[config.mk]
export PLATFORM = asap7
export DESIGN_NAME = d_lock_ctrl
export DESIGN_NICKNAME = d
export VERILOG_FILES = /design/src/rtl/d_lock_pkg.sv /design/src/rtl/d_lock_code_buf.sv /design/src/rtl/d_lock_ctrl.sv
export SDC_FILE = /design/constraint.sdc
export NUM_CORES = 1
export LEC_CHECK = 0
export BUFFER_PORTS_ARGS = -buffer_cell BUFx2_ASAP7_75t_R
export CAP_MARGIN = 20
export CORE_UTILIZATION = 30
export CORNER = BC
export DETAILED_ROUTE_END_ITERATION = 10
export SETUP_SLACK_MARGIN = 10.0
export SLEW_MARGIN = 20
export SYNTH_ARGS = -nofsm -noshare
export SYNTH_HDL_FRONTEND = slang
export SYNTH_SLANG_ARGS = --single-unit
[constraint.sdc]
# times in ps, capacitances in fF
create_clock -name clk_in -period 215 [get_ports clk_in]
set_input_delay 10.75 -clock clk_in [delete_from_list [all_inputs] [get_ports clk_in]]
set_output_delay 10.75 -clock clk_in [all_outputs]
set_load 2 [all_outputs]
[src/rtl/d_lock_pkg.sv]
// Shared definitions for the digital lock controller and the timer block.
package d_lock_pkg;

  localparam int CODE_LEN_DEF = 4;
  localparam int DIGIT_W_DEF  = 4;
  localparam int MAX_ERR_DEF  = 3;

  // The timer block sizes its error input with this width too.
  localparam int ERR_W = 3;
  // Wide enough to hold CODE_LEN (up to 8) as a count.
  localparam int IDX_W = 4;

  typedef enum logic [2:0] {
    S_OPEN    = 3'd0,
    S_SET     = 3'd1,
    S_LOCKED  = 3'd2,
    S_ENTRY   = 3'd3,
    S_CHECK   = 3'd4,
    S_LOCKOUT = 3'd5
  } state_e;

  // Error count plus one, saturating at the limit.
  function automatic logic [ERR_W-1:0] err_inc(input logic [ERR_W-1:0] e,
                                               input logic [ERR_W-1:0] lim);
    return (e >= lim) ? lim : e + 1'b1;
  endfunction

endpackage

[src/rtl/d_lock_code_buf.sv]
// Digit capture buffer: writes digits MSB-first at an incrementing index,
// reports full once CODE_LEN digits are held, and clears on request.
module d_lock_code_buf
  import d_lock_pkg::*;
#(
  parameter int CODE_LEN = CODE_LEN_DEF,
  parameter int DIGIT_W  = DIGIT_W_DEF
) (
  input  logic                         clk_in,
  input  logic                         rst_n,
  input  logic                         i_clear,
  input  logic                         i_wr,
  input  logic [DIGIT_W-1:0]           i_digit,
  output logic [CODE_LEN*DIGIT_W-1:0]  o_data,
  output logic [IDX_W-1:0]             o_idx,
  output logic                         o_full
);

  logic [CODE_LEN*DIGIT_W-1:0] r_data;
  logic [IDX_W-1:0]            r_idx;
  logic                        w_full;

  assign w_full = (r_idx == IDX_W'(CODE_LEN));

  // Capture a digit at the current index; clear wins over a write.
  always_ff @(posedge clk_in) begin
    if (!rst_n) begin
      r_data <= '0;
      r_idx  <= '0;
    end else if (i_clear) begin
      r_data <= '0;
      r_idx  <= '0;
    end else if (i_wr && !w_full) begin
      r_data[(CODE_LEN-1-int'(r_idx))*DIGIT_W +: DIGIT_W] <= i_digit;
      r_idx <= r_idx + 1'b1;
    end
  end

  assign o_data = r_data;
  assign o_idx  = r_idx;
  assign o_full = w_full;

endmodule

[src/rtl/d_lock_ctrl.sv]
// Lock-side controller: collects keypad digits, holds and compares the code,
// counts failed attempts and drives the timer/LED block's control inputs.
// Handshake: the btn_* inputs are single-cycle strobes, consumed in the cycle
// they are high; enb_cnt/disable_cnt are single-cycle strobes to the timer.
module d_lock_ctrl
  import d_lock_pkg::*;
#(
  parameter int CODE_LEN = CODE_LEN_DEF,
  parameter int DIGIT_W  = DIGIT_W_DEF,
  parameter int MAX_ERR  = MAX_ERR_DEF,
  parameter logic [CODE_LEN*DIGIT_W-1:0] DEFAULT_CODE = 16'h1234
) (
  input  logic               clk_in,
  input  logic               rst_n,
  input  logic [DIGIT_W-1:0] sw_digit,
  input  logic               btn_enter,
  input  logic               btn_set,
  input  logic               btn_lock,
  input  logic               enb_set,
  input  logic               enb_inp,
  input  logic               timer_reset,
  output logic               enb_lock,
  output logic               enb_cnt,
  output logic               disable_cnt,
  output logic               ignore,
  output logic               gen_stop,
  output logic [ERR_W-1:0]   error_counter,
  output logic [2:0]         digit_idx,
  output state_e             o_state_dbg
);

  localparam logic [ERR_W-1:0] ERR_LIM = ERR_W'(MAX_ERR);

  state_e                      r_state, w_state_nxt, w_fail_st;
  logic [CODE_LEN*DIGIT_W-1:0] r_code;
  logic [ERR_W-1:0]            r_err, w_err_nxt, w_err_inc;
  logic                        r_enb_lock, r_enb_cnt, r_dis, r_ignore, r_gen_stop;
  logic                        w_enb_cnt_nxt, w_dis_nxt, w_code_load, w_match;
  logic                        w_ent_clr, w_ent_wr, w_ent_full;
  logic                        w_set_clr, w_set_wr, w_set_full;
  logic [CODE_LEN*DIGIT_W-1:0] w_ent_data, w_set_data;
  logic [IDX_W-1:0]            w_ent_idx, w_set_idx;

  d_lock_code_buf #(.CODE_LEN(CODE_LEN), .DIGIT_W(DIGIT_W)) u_entry_buf (
    .clk_in (clk_in),    .rst_n  (rst_n),
    .i_clear(w_ent_clr), .i_wr   (w_ent_wr),  .i_digit(sw_digit),
    .o_data (w_ent_data), .o_idx (w_ent_idx), .o_full (w_ent_full)
  );

  d_lock_code_buf #(.CODE_LEN(CODE_LEN), .DIGIT_W(DIGIT_W)) u_set_buf (
    .clk_in (clk_in),    .rst_n  (rst_n),
    .i_clear(w_set_clr), .i_wr   (w_set_wr),  .i_digit(sw_digit),
    .o_data (w_set_data), .o_idx (w_set_idx), .o_full (w_set_full)
  );

  assign w_match   = (w_ent_data == r_code);
  assign w_err_inc = err_inc(r_err, ERR_LIM);
  assign w_fail_st = (w_err_inc == ERR_LIM) ? S_LOCKOUT : S_LOCKED;

  // Next-state, buffer control and next output values.
  always_comb begin
    w_state_nxt   = r_state;
    w_err_nxt     = r_err;
    w_enb_cnt_nxt = 1'b0;
    w_dis_nxt     = 1'b0;
    w_code_load   = 1'b0;
    w_ent_clr     = 1'b0;
    w_ent_wr      = 1'b0;
    w_set_clr     = 1'b0;
    w_set_wr      = 1'b0;
    case (r_state)
      S_OPEN: begin
        if (btn_lock)                w_state_nxt = S_LOCKED;
        else if (btn_set && enb_set) w_state_nxt = S_SET;
      end
      S_SET: begin
        if (w_set_full) begin
          w_code_load = 1'b1;
          w_set_clr   = 1'b1;
          w_state_nxt = S_OPEN;
        end else if (!enb_set) begin
          w_set_clr   = 1'b1;
          w_state_nxt = S_OPEN;
        end else if (btn_enter) begin
          w_set_wr = 1'b1;
        end
      end
      S_LOCKED: begin
        if (btn_enter && enb_inp) begin
          w_ent_wr      = 1'b1;
          w_enb_cnt_nxt = 1'b1;
          w_state_nxt   = S_ENTRY;
        end
      end
      S_ENTRY: begin
        // An abort discards any digit presented in the same cycle.
        if (timer_reset) begin
          w_ent_clr   = 1'b1;
          w_err_nxt   = w_err_inc;
          w_state_nxt = w_fail_st;
        end else if (w_ent_full) begin
          w_state_nxt = S_CHECK;
        end else if (btn_enter && enb_inp) begin
          w_ent_wr = 1'b1;
        end
      end
      S_CHECK: begin
        w_dis_nxt = 1'b1;
        w_ent_clr = 1'b1;
        if (w_match) begin
          w_err_nxt   = '0;
          w_state_nxt = S_OPEN;
        end else begin
          w_err_nxt   = w_err_inc;
          w_state_nxt = w_fail_st;
        end
      end
      S_LOCKOUT: begin
        if (timer_reset) begin
          w_err_nxt   = '0;
          w_state_nxt = S_LOCKED;
        end
      end
      default: w_state_nxt = S_OPEN;
    endcase
  end

  // State, stored code and registered outputs.
  always_ff @(posedge clk_in) begin
    if (!rst_n) begin
      r_state    <= S_OPEN;
      r_code     <= DEFAULT_CODE;
      r_err      <= '0;
      r_enb_lock <= 1'b0;
      r_enb_cnt  <= 1'b0;
      r_dis      <= 1'b0;
      r_ignore   <= 1'b0;
      r_gen_stop <= 1'b0;
    end else begin
      r_state    <= w_state_nxt;
      if (w_code_load) r_code <= w_set_data;
      r_err      <= w_err_nxt;
      r_enb_lock <= (w_state_nxt != S_OPEN) && (w_state_nxt != S_SET);
      r_enb_cnt  <= w_enb_cnt_nxt;
      r_dis      <= w_dis_nxt;
      r_ignore   <= (w_state_nxt == S_LOCKOUT) || ((w_state_nxt == S_ENTRY) && !enb_inp);
      r_gen_stop <= (w_state_nxt == S_LOCKOUT);
    end
  end

  assign enb_lock      = r_enb_lock;
  assign enb_cnt       = r_enb_cnt;
  assign disable_cnt   = r_dis;
  assign ignore        = r_ignore;
  assign gen_stop      = r_gen_stop;
  assign error_counter = r_err;
  // Only one buffer is ever non-empty, so the OR selects the active count.
  assign digit_idx     = w_ent_idx[2:0] | w_set_idx[2:0];
  assign o_state_dbg   = r_state;

endmodule

==> metrics.md, run 1 <==
| Metric | Value |
|---|---|
| Vias in the first global route | 2888 |
| DRT Pass-1 Iters | 4 |
| Die area | 214 um2 |
| Most frequent cells after synthesis | DFFHQNx1 (66), NAND2x1 (47), OA211x2 (34), AND3x1 (29), INVx1 (27) |
| Total grt overflow | 0 |
| Crit Path Class | register to register |
| Area Growth Syn to Fin | 13.8% |
| Final Net Count | around 400 |
| CP required | 254 ps |
| IR drop worst, VDD | 0.00818 V |
| Status | finished, final reports clean |
| Chip width | roughly 15 um |
| Total number of vias | 3144 |
| Cell Rows | 46 |
| Average routed wire per standard cell | 1.78 um |
| Slew Viols, Final | 0 |
| Largest net degree at the start of global routing | 22 |
| Hold WS | 0.645 ps |
| Port Buffers | 24 |
| Cell Chain, Critical Path | INVx4 -> AND4x2 -> NAND2x2 -> OR4x1 -> NAND2x1 -> OA211x2 |
| Fin area | 54.4 um2 |
| Avg Inst Size Synth | 0.132 um2 |
| Number of max-cap violations | 0 |
| Area after DPL | a little over 50 um2 |
| Largest stage delay, worst path | 50 ps |
| Leak | 0.0371 uW |
| Cell taking the most area after synthesis | DFFHQNx1 |
| CTS Buf Count | 9 |
| Number of diodes | 0 |
| Synth warn | 1 |
| Final ANT Viol Nets | 0 |
| CTS tree | built |
| Fillers | 737 |
| Global-route wire length before repair | 1420 um |
| Yosys top cell area share | 40.2% |
| Critical-path top delay cell | DFFHQNx1 |
| CP Buf/Inv Count | 1 |
| Clk_skew | approximately 3.0 ps |
| Post-CTS Setup Inserts | 0 |
| Most used DFF post-synth | DFFHQNx1 |
| Dpl hpwl | 667 um |
| Root Driver | BUFx4 |
| Cell family with most CP delay | simple AND/OR/NAND/NOR gates |
| Class of the worst hold path | input pin to register |
| CTS Buffer Depth | 2 |
| Fmax | roughly 5000 MHz |
| Fin. Hold Viols | 0 |
| H-tree Lvls | 3 |
| Worst-path clk slew | 17 ps |
| Register bit total from synthesis | 66 |
| Mapped cell area | 47.8 um2 |
| Synth top area cells | DFFHQNx1 (40%), NAND2x1 (8.6%), OA211x2 (8.3%), XOR2x2 (5.7%), AND3x1 (5.3%) |
| Setup TNS | 0 ps |
| Top Ports | 26 |
| GRT Overall Usage | around 5.3% |
| Vias per cell | ~6.4 |
| Synthesized net count | ~380 |
| Min Tclk post-route | 200 ps |
| Slew margin rel. | 84.0% |
| WP data arrival | 239 ps |
| Unique masters post-synth | 32 |
| GP Congestion | between 0.5 and 0.6 |
| RSZ-0062 raised after global routing | false |
| Pwr per Cell Area | 18200 nW/um2 |
| Most common cell in the synthesized netlist | DFFHQNx1 |
| Total Wirelength | slightly below 900 um |
| Initial DRC count | 121 |
| Endpoint type of the worst setup path | register |
| Clock net sink count | 66 |
| Slew @ Worst Pin | 51.3 ps |
| DRC viols | 0 |
| Startpoint Class | register |
| Post-synth ARST share | 0% |
| Core area | 156 um2 |
| Initial core utilization | between 30% and 40% |
| Seq/Total Area, Yosys | 40.2% |
| Die H | 14.6 um |
| Part of the cycle the worst path needs | 92.8% |
| Clock Latency Late Sink | 47 ps |
| Share of cells above drive strength 1 | 42.9% |
| Final setup vio count | 0 |
| Top fanout value on the critical path | 8 |
| Mapped Cells | 363 |
path summary, 6_finish.rpt:
path | end | start | slack [ps] | cells after the start
worst max-delay path | u_entry_buf.o_data[6]$_SDFFE_PP0P_ | o_state_dbg[1]$_SDFF_PN0_ | 15 | 6
worst min-delay path | error_counter[1]$_SDFFE_PN0P_ | rst_n | 0.6 | 3
worst max register to register | u_entry_buf.o_data[6]$_SDFFE_PP0P_ | o_state_dbg[1]$_SDFF_PN0_ | 15 | 6
worst min register to register | r_code[2]$_SDFFE_PN1P_ | r_code[2]$_SDFFE_PN1P_ | 47 | 2
flip-flops by register name, indices dropped and copies added, names as in the netlist:
signal              cells
r_code                 16
disable_cnt             1
u_set_buf.o_idx         4
gen_stop                1
enb_lock                1
u_set_buf.o_data       16
u_entry_buf.o_idx       4
u_entry_buf.o_data     16
enb_cnt                 1
o_state_dbg             3
error_counter           2
ignore                  1
kinds of logic after synthesis:
family / after synthesis / synth area share (%)
AND/OR/NAND/NOR: 140 / 26.8
AO/OA/AOI/OAI: 78 / 17.9
flip-flops: 66 / 40.2
buffers and inverters: 58 / 8.26
XOR/XNOR: 20 / 6.74
other: 1 / 0.0914
timing repair:
item / in CTS / in global routing
gates resized for setup: 0 / 2
hold buffers: 8 / 0
setup endpoints to repair: 0 / 5
endpoints found under the hold margin: 31 / 0
cell usage in the layout, fill, tap and decap left out:
cell type | Yosys | routed
AND2x2 | 19 | 19
AO22x1 | 1 | 1
AND5x2 | 1 | 1
OR3x1 | 6 | 6
BUFx3 | 7 | 18
NAND2x2 | 1 | 1
OA21x2 | 20 | 20
XOR2x2 | 17 | 17
OR2x2 | 4 | 4
INVx4 | 2 | 2
BUFx24 | 0 | 1
OR4x2 | 0 | 2
XNOR2x1 | 1 | 1
BUFx6f | 5 | 1
AND4x1 | 5 | 5
BUFx2 | 14 | 34
BUFx12 | 0 | 3
DFFHQNx1 | 66 | 66
NAND2x1 | 47 | 47
AND3x1 | 29 | 29
XNOR2x2 | 2 | 2
OA31x2 | 1 | 1
INVx2 | 2 | 2
OAI21x1 | 5 | 5
BUFx4 | 0 | 9
NOR2x1 | 15 | 15
AO21x1 | 14 | 14
INVx5 | 0 | 1
OA211x2 | 34 | 34
AND4x2 | 1 | 1
OR4x1 | 9 | 7
AO32x1 | 2 | 2
TIELOx1 | 1 | 1
AO221x1 | 1 | 1
INVx1 | 27 | 27
OR5x1 | 3 | 3
cell type report:
type	count	area, um2	share of cell area (%)
clock buffers	15	2.20	4.05
clock inverters	1	0.102	0.188
inverters	31	1.47	2.71
multi-input cells	238	24.6	45.2
flip-flops and latches	66	19.2	35.4
well taps	92	2.68	4.93
tie cells	1	0.0437	0.0804
repair buffers	51	4.05	7.45
tightest hold or removal path: cells and delay by family:
family | cells | cell delay [ps]
buffers and inverters | 2 | 32
AND/OR/NAND/NOR | 1 | 15
per-layer routing:
metal  vias up  GRT usage [%]  wire length, um
M6           0              0                0
M5           0           1.59               16
M1        1297              -                -
M7           -              0                0
M3         122           9.89              415
M2        1706           12.4              387
M4          19           1.86               60
metrics by stage:
step	std cells	worst slack, ps	power [uW]	util [%]
after floorplan	363	18.2	542	-
after global placement	471	12.9	559	33.0
after detailed placement	471	12.3	559	33.0
after CTS	495	14.8	997	34.8
after global routing	495	11.0	1010	34.8
final	495	15.4	992	34.8
where the power goes:
group | switching (uW) | total (uW) | internal [uW]
Sequential | 4.59 | 473 | 468
Combinational | 39.3 | 72.6 | 33.3
Clock | 176 | 446 | 270
Total | 220 | 992 | 772
(Power assumes the default switching activity.)
==> run 2: changes to the inputs <==
--- a/config.mk
+++ b/config.mk
@@ -5,11 +5,13 @@
 export SDC_FILE = /design/constraint.sdc
 export NUM_CORES = 1
 export LEC_CHECK = 0
+export ABC_AREA = 1
 export BUFFER_PORTS_ARGS = -buffer_cell BUFx2_ASAP7_75t_R
 export CAP_MARGIN = 20
 export CORE_UTILIZATION = 30
 export CORNER = BC
 export DETAILED_ROUTE_END_ITERATION = 10
+export REMOVE_ABC_BUFFERS = 1
 export SETUP_SLACK_MARGIN = 10.0
 export SLEW_MARGIN = 20
 export SYNTH_ARGS = -nofsm -noshare
==> run 2 against run 1 <==
Power decreased by 8.5%. Synthesized cell count increased by 15%. Combinational power increased by 37%. Sequential share of layout area decreased by 3.5 points. Critical path type unchanged. Critical endpoint is now u_entry_buf.o_data[0]$_SDFFE_PP0P_. Cell area increased by 11%. Core utilization increased by 0.72 points.
==> metrics.md, run 2 <==
| Metric | Value |
|---|---|
| Status | finished, final reports clean |
| Fin. Hold Viols | 0 (unchanged) |
| Total number of vias | 3548 (+13%) |
| Area Growth Syn to Fin | 16.1% |
| CTS Buf Count | 9 (unchanged) |
| Setup TNS | 0 ps (unchanged) |
| Top Ports | 26 (unchanged) |
| Avg Inst Size Synth | 0.124 um2 (-5.7%) |
| Number of max-cap violations | 0 (unchanged) |
| Root Driver | BUFx4 |
| Die H | 15.2 um (+3.7%) |
| Most used DFF post-synth | DFFHQNx1 |
| GRT Overall Usage | 5.49% (+0.22 points) |
| Startpoint Class | register |
| RSZ-0062 raised after global routing | false |
| Pwr per Cell Area | 15000 nW/um2 (-18%) |
| Pre-CTS WS | 9.95 ps (-2.32 ps) |
| Unique masters post-synth | 27 (-16%) |
| Most frequent cells in the layout | DFFHQNx1 (66), INVx1 (55), NOR2x1 (44) |
| Part of the cycle the worst path needs | 92.5% (-0.30 points) |
| Vias per cell | 6.16 (-3.0%) |
| Total grt overflow | 0 (unchanged) |
| Port Buffers | 24 (unchanged) |
| CP required | 255 ps (about the same) |
| Most common cell after layout, fill and taps aside | DFFHQNx1 |
| Leak | 0.0408 uW (+10%) |
| Largest net degree at the start of global routing | 25 (+14%) |
| Dpl hpwl | 761 um (+14%) |
| Chip width | 15.2 um (+3.7%) |
| Mapped Cells | 419 (+15%) |
| Initial DRC count | 77 (-36%) |
| Final ANT Viol Nets | 0 (unchanged) |
| Post-synthesis simple-gate area fraction | 28.2% (+1.4 points) |
| WP data arrival | 239 ps (about the same) |
| CTS tree | built |
| Hold WS | 3.69 ps (+3.04 ps) |
| Post-synth ARST share | 0% (unchanged) |
| Final setup margin | 16.0 ps (+0.641 ps) |
| XOR/XNOR Fraction of Synth Area | 6.16% (-0.58 points) |
| Final core utilization | 35.5% (+0.72 points) |
| Synth top area cells | DFFHQNx1 (37%), NOR2x1 (7.4%), NAND2x1 (6.2%), OAI21x1 (5.2%), XNOR2x2 (4.9%) |
| Clock Latency Late Sink | 47 ps (about the same) |
| Compound-cell area share of the yosys netlist | 20.9% (+3.0 points) |
| Final setup vio count | 0 (unchanged) |
| Clock net sink count | 66 (unchanged) |
| GP Congestion | 0.554 (+7.7%) |
| Mapped cell area | 52.1 um2 (+8.9%) |
| Cell Rows | 48 (+4.3%) |
| Slew Viols, Final | 0 (unchanged) |
| Fmax | 5030 MHz (+0.32%) |
| Seq/Total Area, Yosys | 37.0% (-3.3 points) |
| Fillers | 803 (+9.0%) |
| Largest family of logic cells by synthesized area | simple AND/OR/NAND/NOR gates |
| H-tree Lvls | 3 (unchanged) |
| CTS Buffer Depth | 2 (unchanged) |
| Share of cells above drive strength 1 | 35.6% (-7.3 points) |
| Vias in the first global route | 3254 (+13%) |
| Class of the worst hold path | input pin to register |
| Endpoint type of the worst setup path | register |
| IR drop worst, VDD | 0.00360 V (-56%) |
| Clk_skew | 3.41 ps (+0.428 ps) |
| Register bit total from synthesis | 66 (unchanged) |
| DRT Pass-1 Iters | 2 (-2) |
| Core area | 170 um2 (+8.8%) |
| Average routed wire per standard cell | 1.68 um (-5.5%) |
| Initial core utilization | 30.6% (about the same) |
| Cell taking the most area after synthesis | DFFHQNx1 |
| Die area | 230 um2 (+7.6%) |
| Synth warn | 1 (unchanged) |
| Post-CTS Resized | 0 (unchanged) |
| Adder-cell share of the synthesized area | 0% (unchanged) |
| Most common cell in the synthesized netlist | DFFHQNx1 |
| Global-route wire length before repair | 1580 um (+11%) |
| Number of diodes | 0 (unchanged) |
| Top fanout value on the critical path | 14 (+6) |
| Total Wirelength | 968 um (+10%) |
| Final Net Count | 488 (+19%) |
| Yosys top cell area share | 37.0% (-3.3 points) |
| DRC viols | 0 (unchanged) |
| Slew @ Worst Pin | 57.8 ps (+6.55 ps) |
| Crit Path Class | register to register |
| Slew margin rel. | 81.9% (-2.0 points) |
| Min Tclk post-route | 199 ps (-0.641 ps) |
| Most frequent cells after synthesis | DFFHQNx1 (66), INVx1 (55), NOR2x1 (44), NAND2x1 (37), AND3x1 (26) |
| Worst-path clk slew | 17 ps (about the same) |
## run 2: final timing paths
| path | to | slack (ps) | from | cells past startpoint |
|---|---|---|---|---|
| worst max-delay path | u_entry_buf.o_data[0]$_SDFFE_PP0P_ | 16 | o_state_dbg[2]$_SDFF_PN0_ | 7 |
| worst max register to register | u_entry_buf.o_data[0]$_SDFFE_PP0P_ | 16 | o_state_dbg[2]$_SDFF_PN0_ | 7 |
| worst min register to register | u_set_buf.o_data[15]$_SDFFE_PP0P_ | 44 | u_set_buf.o_data[15]$_SDFFE_PP0P_ | 3 |
| worst min-delay path | u_entry_buf.o_data[3]$_SDFFE_PP0P_ | 4 | sw_digit[3] | 4 |
## run 2: critical path, cell delays in order, from the launching register on
cell      delay, ps
DFFHQNx1         42
INVx2             7
OR4x1            27
AO21x1           24
NOR2x1           28
BUFx6f           25
AND3x1           20
OA21x2           16
## run 2: stage by stage
step           std cells  instance area [um2]  total power [uW]
2_1_floorplan        402                 50.7               554
3_3_place_gp         546                 57.5               584
3_5_place_dp         546                 57.5               585
4_1_cts              569                 59.8               913
6_report             576                 60.4               908
5_1_grt              576                 60.4               934
## run 2: cells by family after synthesis
kind of cell	after synthesis
flip-flops	66
AO/OA/AOI/OAI	100
other	1
XOR/XNOR	20
buffers and inverters	76
AND/OR/NAND/NOR	156
## run 2: area by class of cell
type | count | area (um2) | area share, %
multi-input combinational | 276 | 28.8 | 47.6
sequential | 66 | 19.2 | 31.8
clock inverter | 1 | 0.0729 | 0.121
tap | 96 | 2.80 | 4.63
inverter | 59 | 2.65 | 4.39
tie | 1 | 0.0437 | 0.0724
timing repair buffer | 63 | 5.28 | 8.73
clock buffer | 14 | 1.57 | 2.60
## run 2: per-layer routing
| layer | track usage [%] | vias up | wire, um | share of wire, % |
|---|---|---|---|---|
| M1 | - | 1469 | - | - |
| M2 | 13.2 | 1916 | 439 | 45 |
| M3 | 9.97 | 133 | 447 | 46 |
| M4 | 1.22 | 30 | 44 | 4.5 |
| M5 | 2.50 | 0 | 36 | 3.7 |
| M6 | 0 | 0 | 0 | 0 |
| M7 | 0 | - | 0 | 0 |
## run 2: where the power goes
part           leakage [uW]  internal, uW  switching, uW  total [uW]
Combinational        0.0289          41.4           58.1        99.5
Sequential           0.0107           469           3.28         473
Clock               0.00127           172            163         335
## run 2: timing repair
| item | in CTS | in global routing |
|---|---|---|
| endpoints found under the hold margin | 13 | 0 |
| setup buffers | 0 | 7 |
| hold buffers | 8 | 0 |
| endpoints found under the setup margin | 0 | 8 |
==> run 3: changes to the inputs <==
--- a/config.mk
+++ b/config.mk
@@ -16,4 +16,6 @@
 export SLEW_MARGIN = 20
 export SYNTH_ARGS = -nofsm -noshare
 export SYNTH_HDL_FRONTEND = slang
+export SYNTH_HIERARCHICAL = 1
+export SYNTH_MINIMUM_KEEP_SIZE = 0
 export SYNTH_SLANG_ARGS = --single-unit
==> run 3 against run 2 <==
The run now ends with setup timing unresolved. Combinational power up 12%. Global-route usage down 0.19 points. Clock-buffer cell count unchanged. Routed wire length up 2.2%. Synthesized area up 4.4%. Hold slack worse by 0.30 ps. Power up 16%. Core utilization up 0.74 points. Critical path type unchanged. Critical endpoint is now u_entry_buf/o_data[11]$_SDFFE_PP0P_.
==> metrics.md, run 3 <==
| Metric | Value |
|---|---|
| Status | complete, but fails checks |
| Failing checks | setup timing |
| Unique masters post-synth | 34 (+26%) |
| Mapped cell area | 54.4 um2 (+4.4%) |
| Register bit total from synthesis | 66 (unchanged) |
| Total Wirelength | 989 um (+2.2%) |
| Final Net Count | 500 (+2.5%) |
| Area after DPL | 59.7 um2 (+3.7%) |
| Share of cells above drive strength 1 | 37.9% (+2.3 points) |
| Most common cell after layout, fill and taps aside | DFFHQNx1 |
| Min Tclk post-route | 216 ps (+17.4 ps) |
| Clock Latency Late Sink | 47 ps (about the same) |
| Global-route wire length before repair | 1620 um (+2.4%) |
| GRT Overall Usage | 5.29% (-0.19 points) |
| Total grt overflow | 0 (unchanged) |
| Initial core utilization | 30.7% (+0.062 points) |
| Hold WS | 3.39 ps (-0.297 ps) |
| Part of the cycle the worst path needs | 101% (+8.1 points) |
| Chip width | 15.5 um (+1.9%) |
| Total number of vias | 3495 (-1.5%) |
| Area Growth Syn to Fin | 18.3% |
| Startpoint Class | register |
| Final setup margin | -1.34 ps (-17.4 ps) |
| Vias in the first global route | 3406 (+4.7%) |
| Pwr per Cell Area | 16400 nW/um2 (+9.4%) |
| CP required | 254 ps (about the same) |
| Fillers | 883 (+10%) |
| Cell Chain, Critical Path | INVx2 -> NOR2x1 -> AND2x2 -> OR2x2 -> NAND2x1 -> AND4x2 -> AND3x4 -> NAND2x2 -> AO21x1 -> NOR2x2 |
| Vias per cell | 5.91 (-4.0%) |
| WP data arrival | 256 ps (+17 ps) |
| Pint | 796 uW (+17%) |
| Die H | 15.5 um (+1.9%) |
| Most frequent cells in the layout | DFFHQNx1 (66), INVx1 (60), AOI21x1 (41) |
| Number of max-cap violations | 0 (unchanged) |
| Most frequent cells after synthesis | DFFHQNx1 (66), INVx1 (62), AOI21x1 (41), AO21x1 (40), NAND2x1 (37) |
| Clk_skew | 3.09 ps (-0.318 ps) |
| Slew margin rel. | 82.2% (+0.25 points) |
| Most common cell in the synthesized netlist | DFFHQNx1 |
| Routed wl M4 | 47 um (+6.8%) |
| Average routed wire per standard cell | 1.67 um (-0.42%) |
| Cell Rows | 49 (+2.1%) |
| Final setup vio count | 4 (+4) |
| Worst reg-to-reg setup slack | -1 ps (-17 ps) |
| Detailed-routing wirelength on M2 | 410 um (-6.6%) |
| Initial DRC count | 49 (-36%) |
| Yosys top cell area share | 35.4% (-1.6 points) |
| Port Buffers | 24 (unchanged) |
| Number of diodes | 0 (unchanged) |
| Endpoint type of the worst setup path | register |
| RSZ-0062 raised after global routing | true |
| Top Ports | 26 (unchanged) |
| CTS Buffer Depth | 2 (unchanged) |
| Worst-path clk slew | 18 ps (about the same) |
| Synth warn | 34 (+33) |
| IR drop worst, VDD | 0.00438 V (+22%) |
| CTS Buf Count | 9 (unchanged) |
| Net switching power | 260 uW (+16%) |
| GP Congestion | 0.523 (-5.7%) |
| Avg Inst Size Synth | 0.130 um2 (+4.9%) |
| Sw frac | 24.6% (-0.10 points) |
| Mapped Cells | 417 (-0.48%) |
| DRC viols | 0 (unchanged) |
| Cell taking the most area after synthesis | DFFHQNx1 |
| Dpl hpwl | 752 um (-1.1%) |
| Slew Viols, Final | 0 (unchanged) |
| Top fanout value on the critical path | 8 (-6) |
| Clock share of power | 44.8% (+7.9 points) |
| Root Driver | BUFx4 |
| Reg power frac | 44.7% (-7.4 points) |
| Class of the worst hold path | input pin to register |
| Largest net degree at the start of global routing | 28 (+12%) |
| Leak | 0.0438 uW (+7.2%) |
| Most used DFF post-synth | DFFHQNx1 |
| Core area | 177 um2 (+4.2%) |
| Post-synth ARST share | 0% (unchanged) |
| Critical-path top delay cell | DFFHQNx1 |
| Synth top area cells | DFFHQNx1 (35%), AOI21x1 (8.8%), AO21x1 (6.4%), NAND2x1 (6.0%), XOR2x2 (5.9%) |
| Largest stage delay, worst path | 42 ps (about the same) |
| Fmax | 4620 MHz (-8.0%) |
| Clock net sink count | 66 (unchanged) |
| Fin area | 64.3 um2 (+6.4%) |
| CTS tree | built |
| Slew @ Worst Pin | 57.0 ps (-0.814 ps) |
| H-tree Lvls | 3 (unchanged) |
| DRT Pass-1 Iters | 2 (unchanged) |
| M3 wire len | 493 um (+10%) |
| Die area | 239 um2 (+3.8%) |
| Crit Path Class | register to register |
| Final ANT Viol Nets | 0 (unchanged) |
| Fin. Hold Viols | 0 (unchanged) |
| Pre-CTS WS | -9.99 ps (-19.9 ps) |
| Combinational Power Share | 10.5% (-0.5 points) |
| Seq/Total Area, Yosys | 35.4% (-1.6 points) |
run 3: cell types whose count changed in the layout (fill, tap and decap cells not counted), sizes merged, moves of 13 or more:
cell   previous run  this run
AND2             25        12
AND3             27         7
AO21             18        40
AOI21            21        41
INV              60        77
NAND3             5        19
NOR2             47        31
OA21             24        10
XNOR2            16         0
XOR2              4        20
run 3: path summary, 6_finish.rpt:
| check | start | to | cells past startpoint |
|---|---|---|---|
| hold / removal | timer_reset | error_counter[1]$_SDFFE_PN0P_ | 4 |
| hold reg to reg | u_set_buf/o_data[9]$_SDFFE_PP0P_ | u_set_buf/o_data[9]$_SDFFE_PP0P_ | 2 |
| setup / recovery | u_entry_buf/o_idx[3]$_SDFFE_PP0P_ | u_entry_buf/o_data[11]$_SDFFE_PP0P_ | 10 |
| setup reg to reg | u_entry_buf/o_idx[3]$_SDFFE_PP0P_ | u_entry_buf/o_data[11]$_SDFFE_PP0P_ | 10 |
run 3: critical path, delay by kind of cell (launching register included):
| kind | cells | cell delay, ps |
|---|---|---|
| AOI/OAI and AO/OA | 1 | 23 |
| buffers and inverters | 1 | 9 |
| and+or+nand+nor | 8 | 132 |
| DFF | 1 | 42 |
run 3: area by class of cell:
type,instances,area (um2),share of cell area (%)
multi-input cells,261,29.7,46.2
flip-flops and latches,66,19.2,29.9
repair buffers,74,6.21,9.66
inverters,75,3.75,5.83
well taps,98,2.86,4.44
clock buffers,14,2.26,3.51
clock inverters,2,0.219,0.340
tie cells,1,0.0437,0.0680
run 3: metal layers:
layer | vias up | part of all wire, % | track usage, %
M3 | 117 | 50 | 10.7
M5 | 0 | 3.7 | 2.19
M4 | 33 | 4.8 | 1.11
M7 | - | 0 | 0
M1 | 1479 | - | -
M6 | 0 | 0 | 0
M2 | 1866 | 41 | 11.8
run 3: power by group through the flow:
stage	logic, uW	registers [uW]	clock network (uW)
2_1_floorplan	66.0	493	0
3_3_place_gp	104	490	0
3_5_place_dp	104	490	0
4_1_cts	110	472	477
5_1_grt	116	472	490
6_report	111	472	474
run 3: metrics by stage:
step | power, uW | setup TNS (ps) | cells | util, %
floorplan | 559 | -710 | 403 | -
global placement | 594 | -31.5 | 552 | 33.7
detailed placement | 594 | -57.1 | 552 | 33.7
CTS | 1060 | -1.60 | 586 | 36.0
global route | 1080 | -68.7 | 591 | 36.3
finish | 1060 | -3.63 | 591 | 36.3
run 3: logic make-up after synthesis:
family,Yosys count,share of synthesized area [%]
buffers and inverters,89,10.1
AO/OA/AOI/OAI,122,23.8
other,1,0.0805
AND/OR/NAND/NOR,119,24.8
XOR/XNOR,20,5.90
flip-flops,66,35.4
run 3: what timing repair did:
item | in CTS | in global routing
gates resized for setup | 5 | 3
hold buffers | 10 | 0
setup endpoints to repair | 36 | 29
pin swaps | 22 | 17
hold endpoints to repair | 20 | 0
setup buffers | 8 | 5
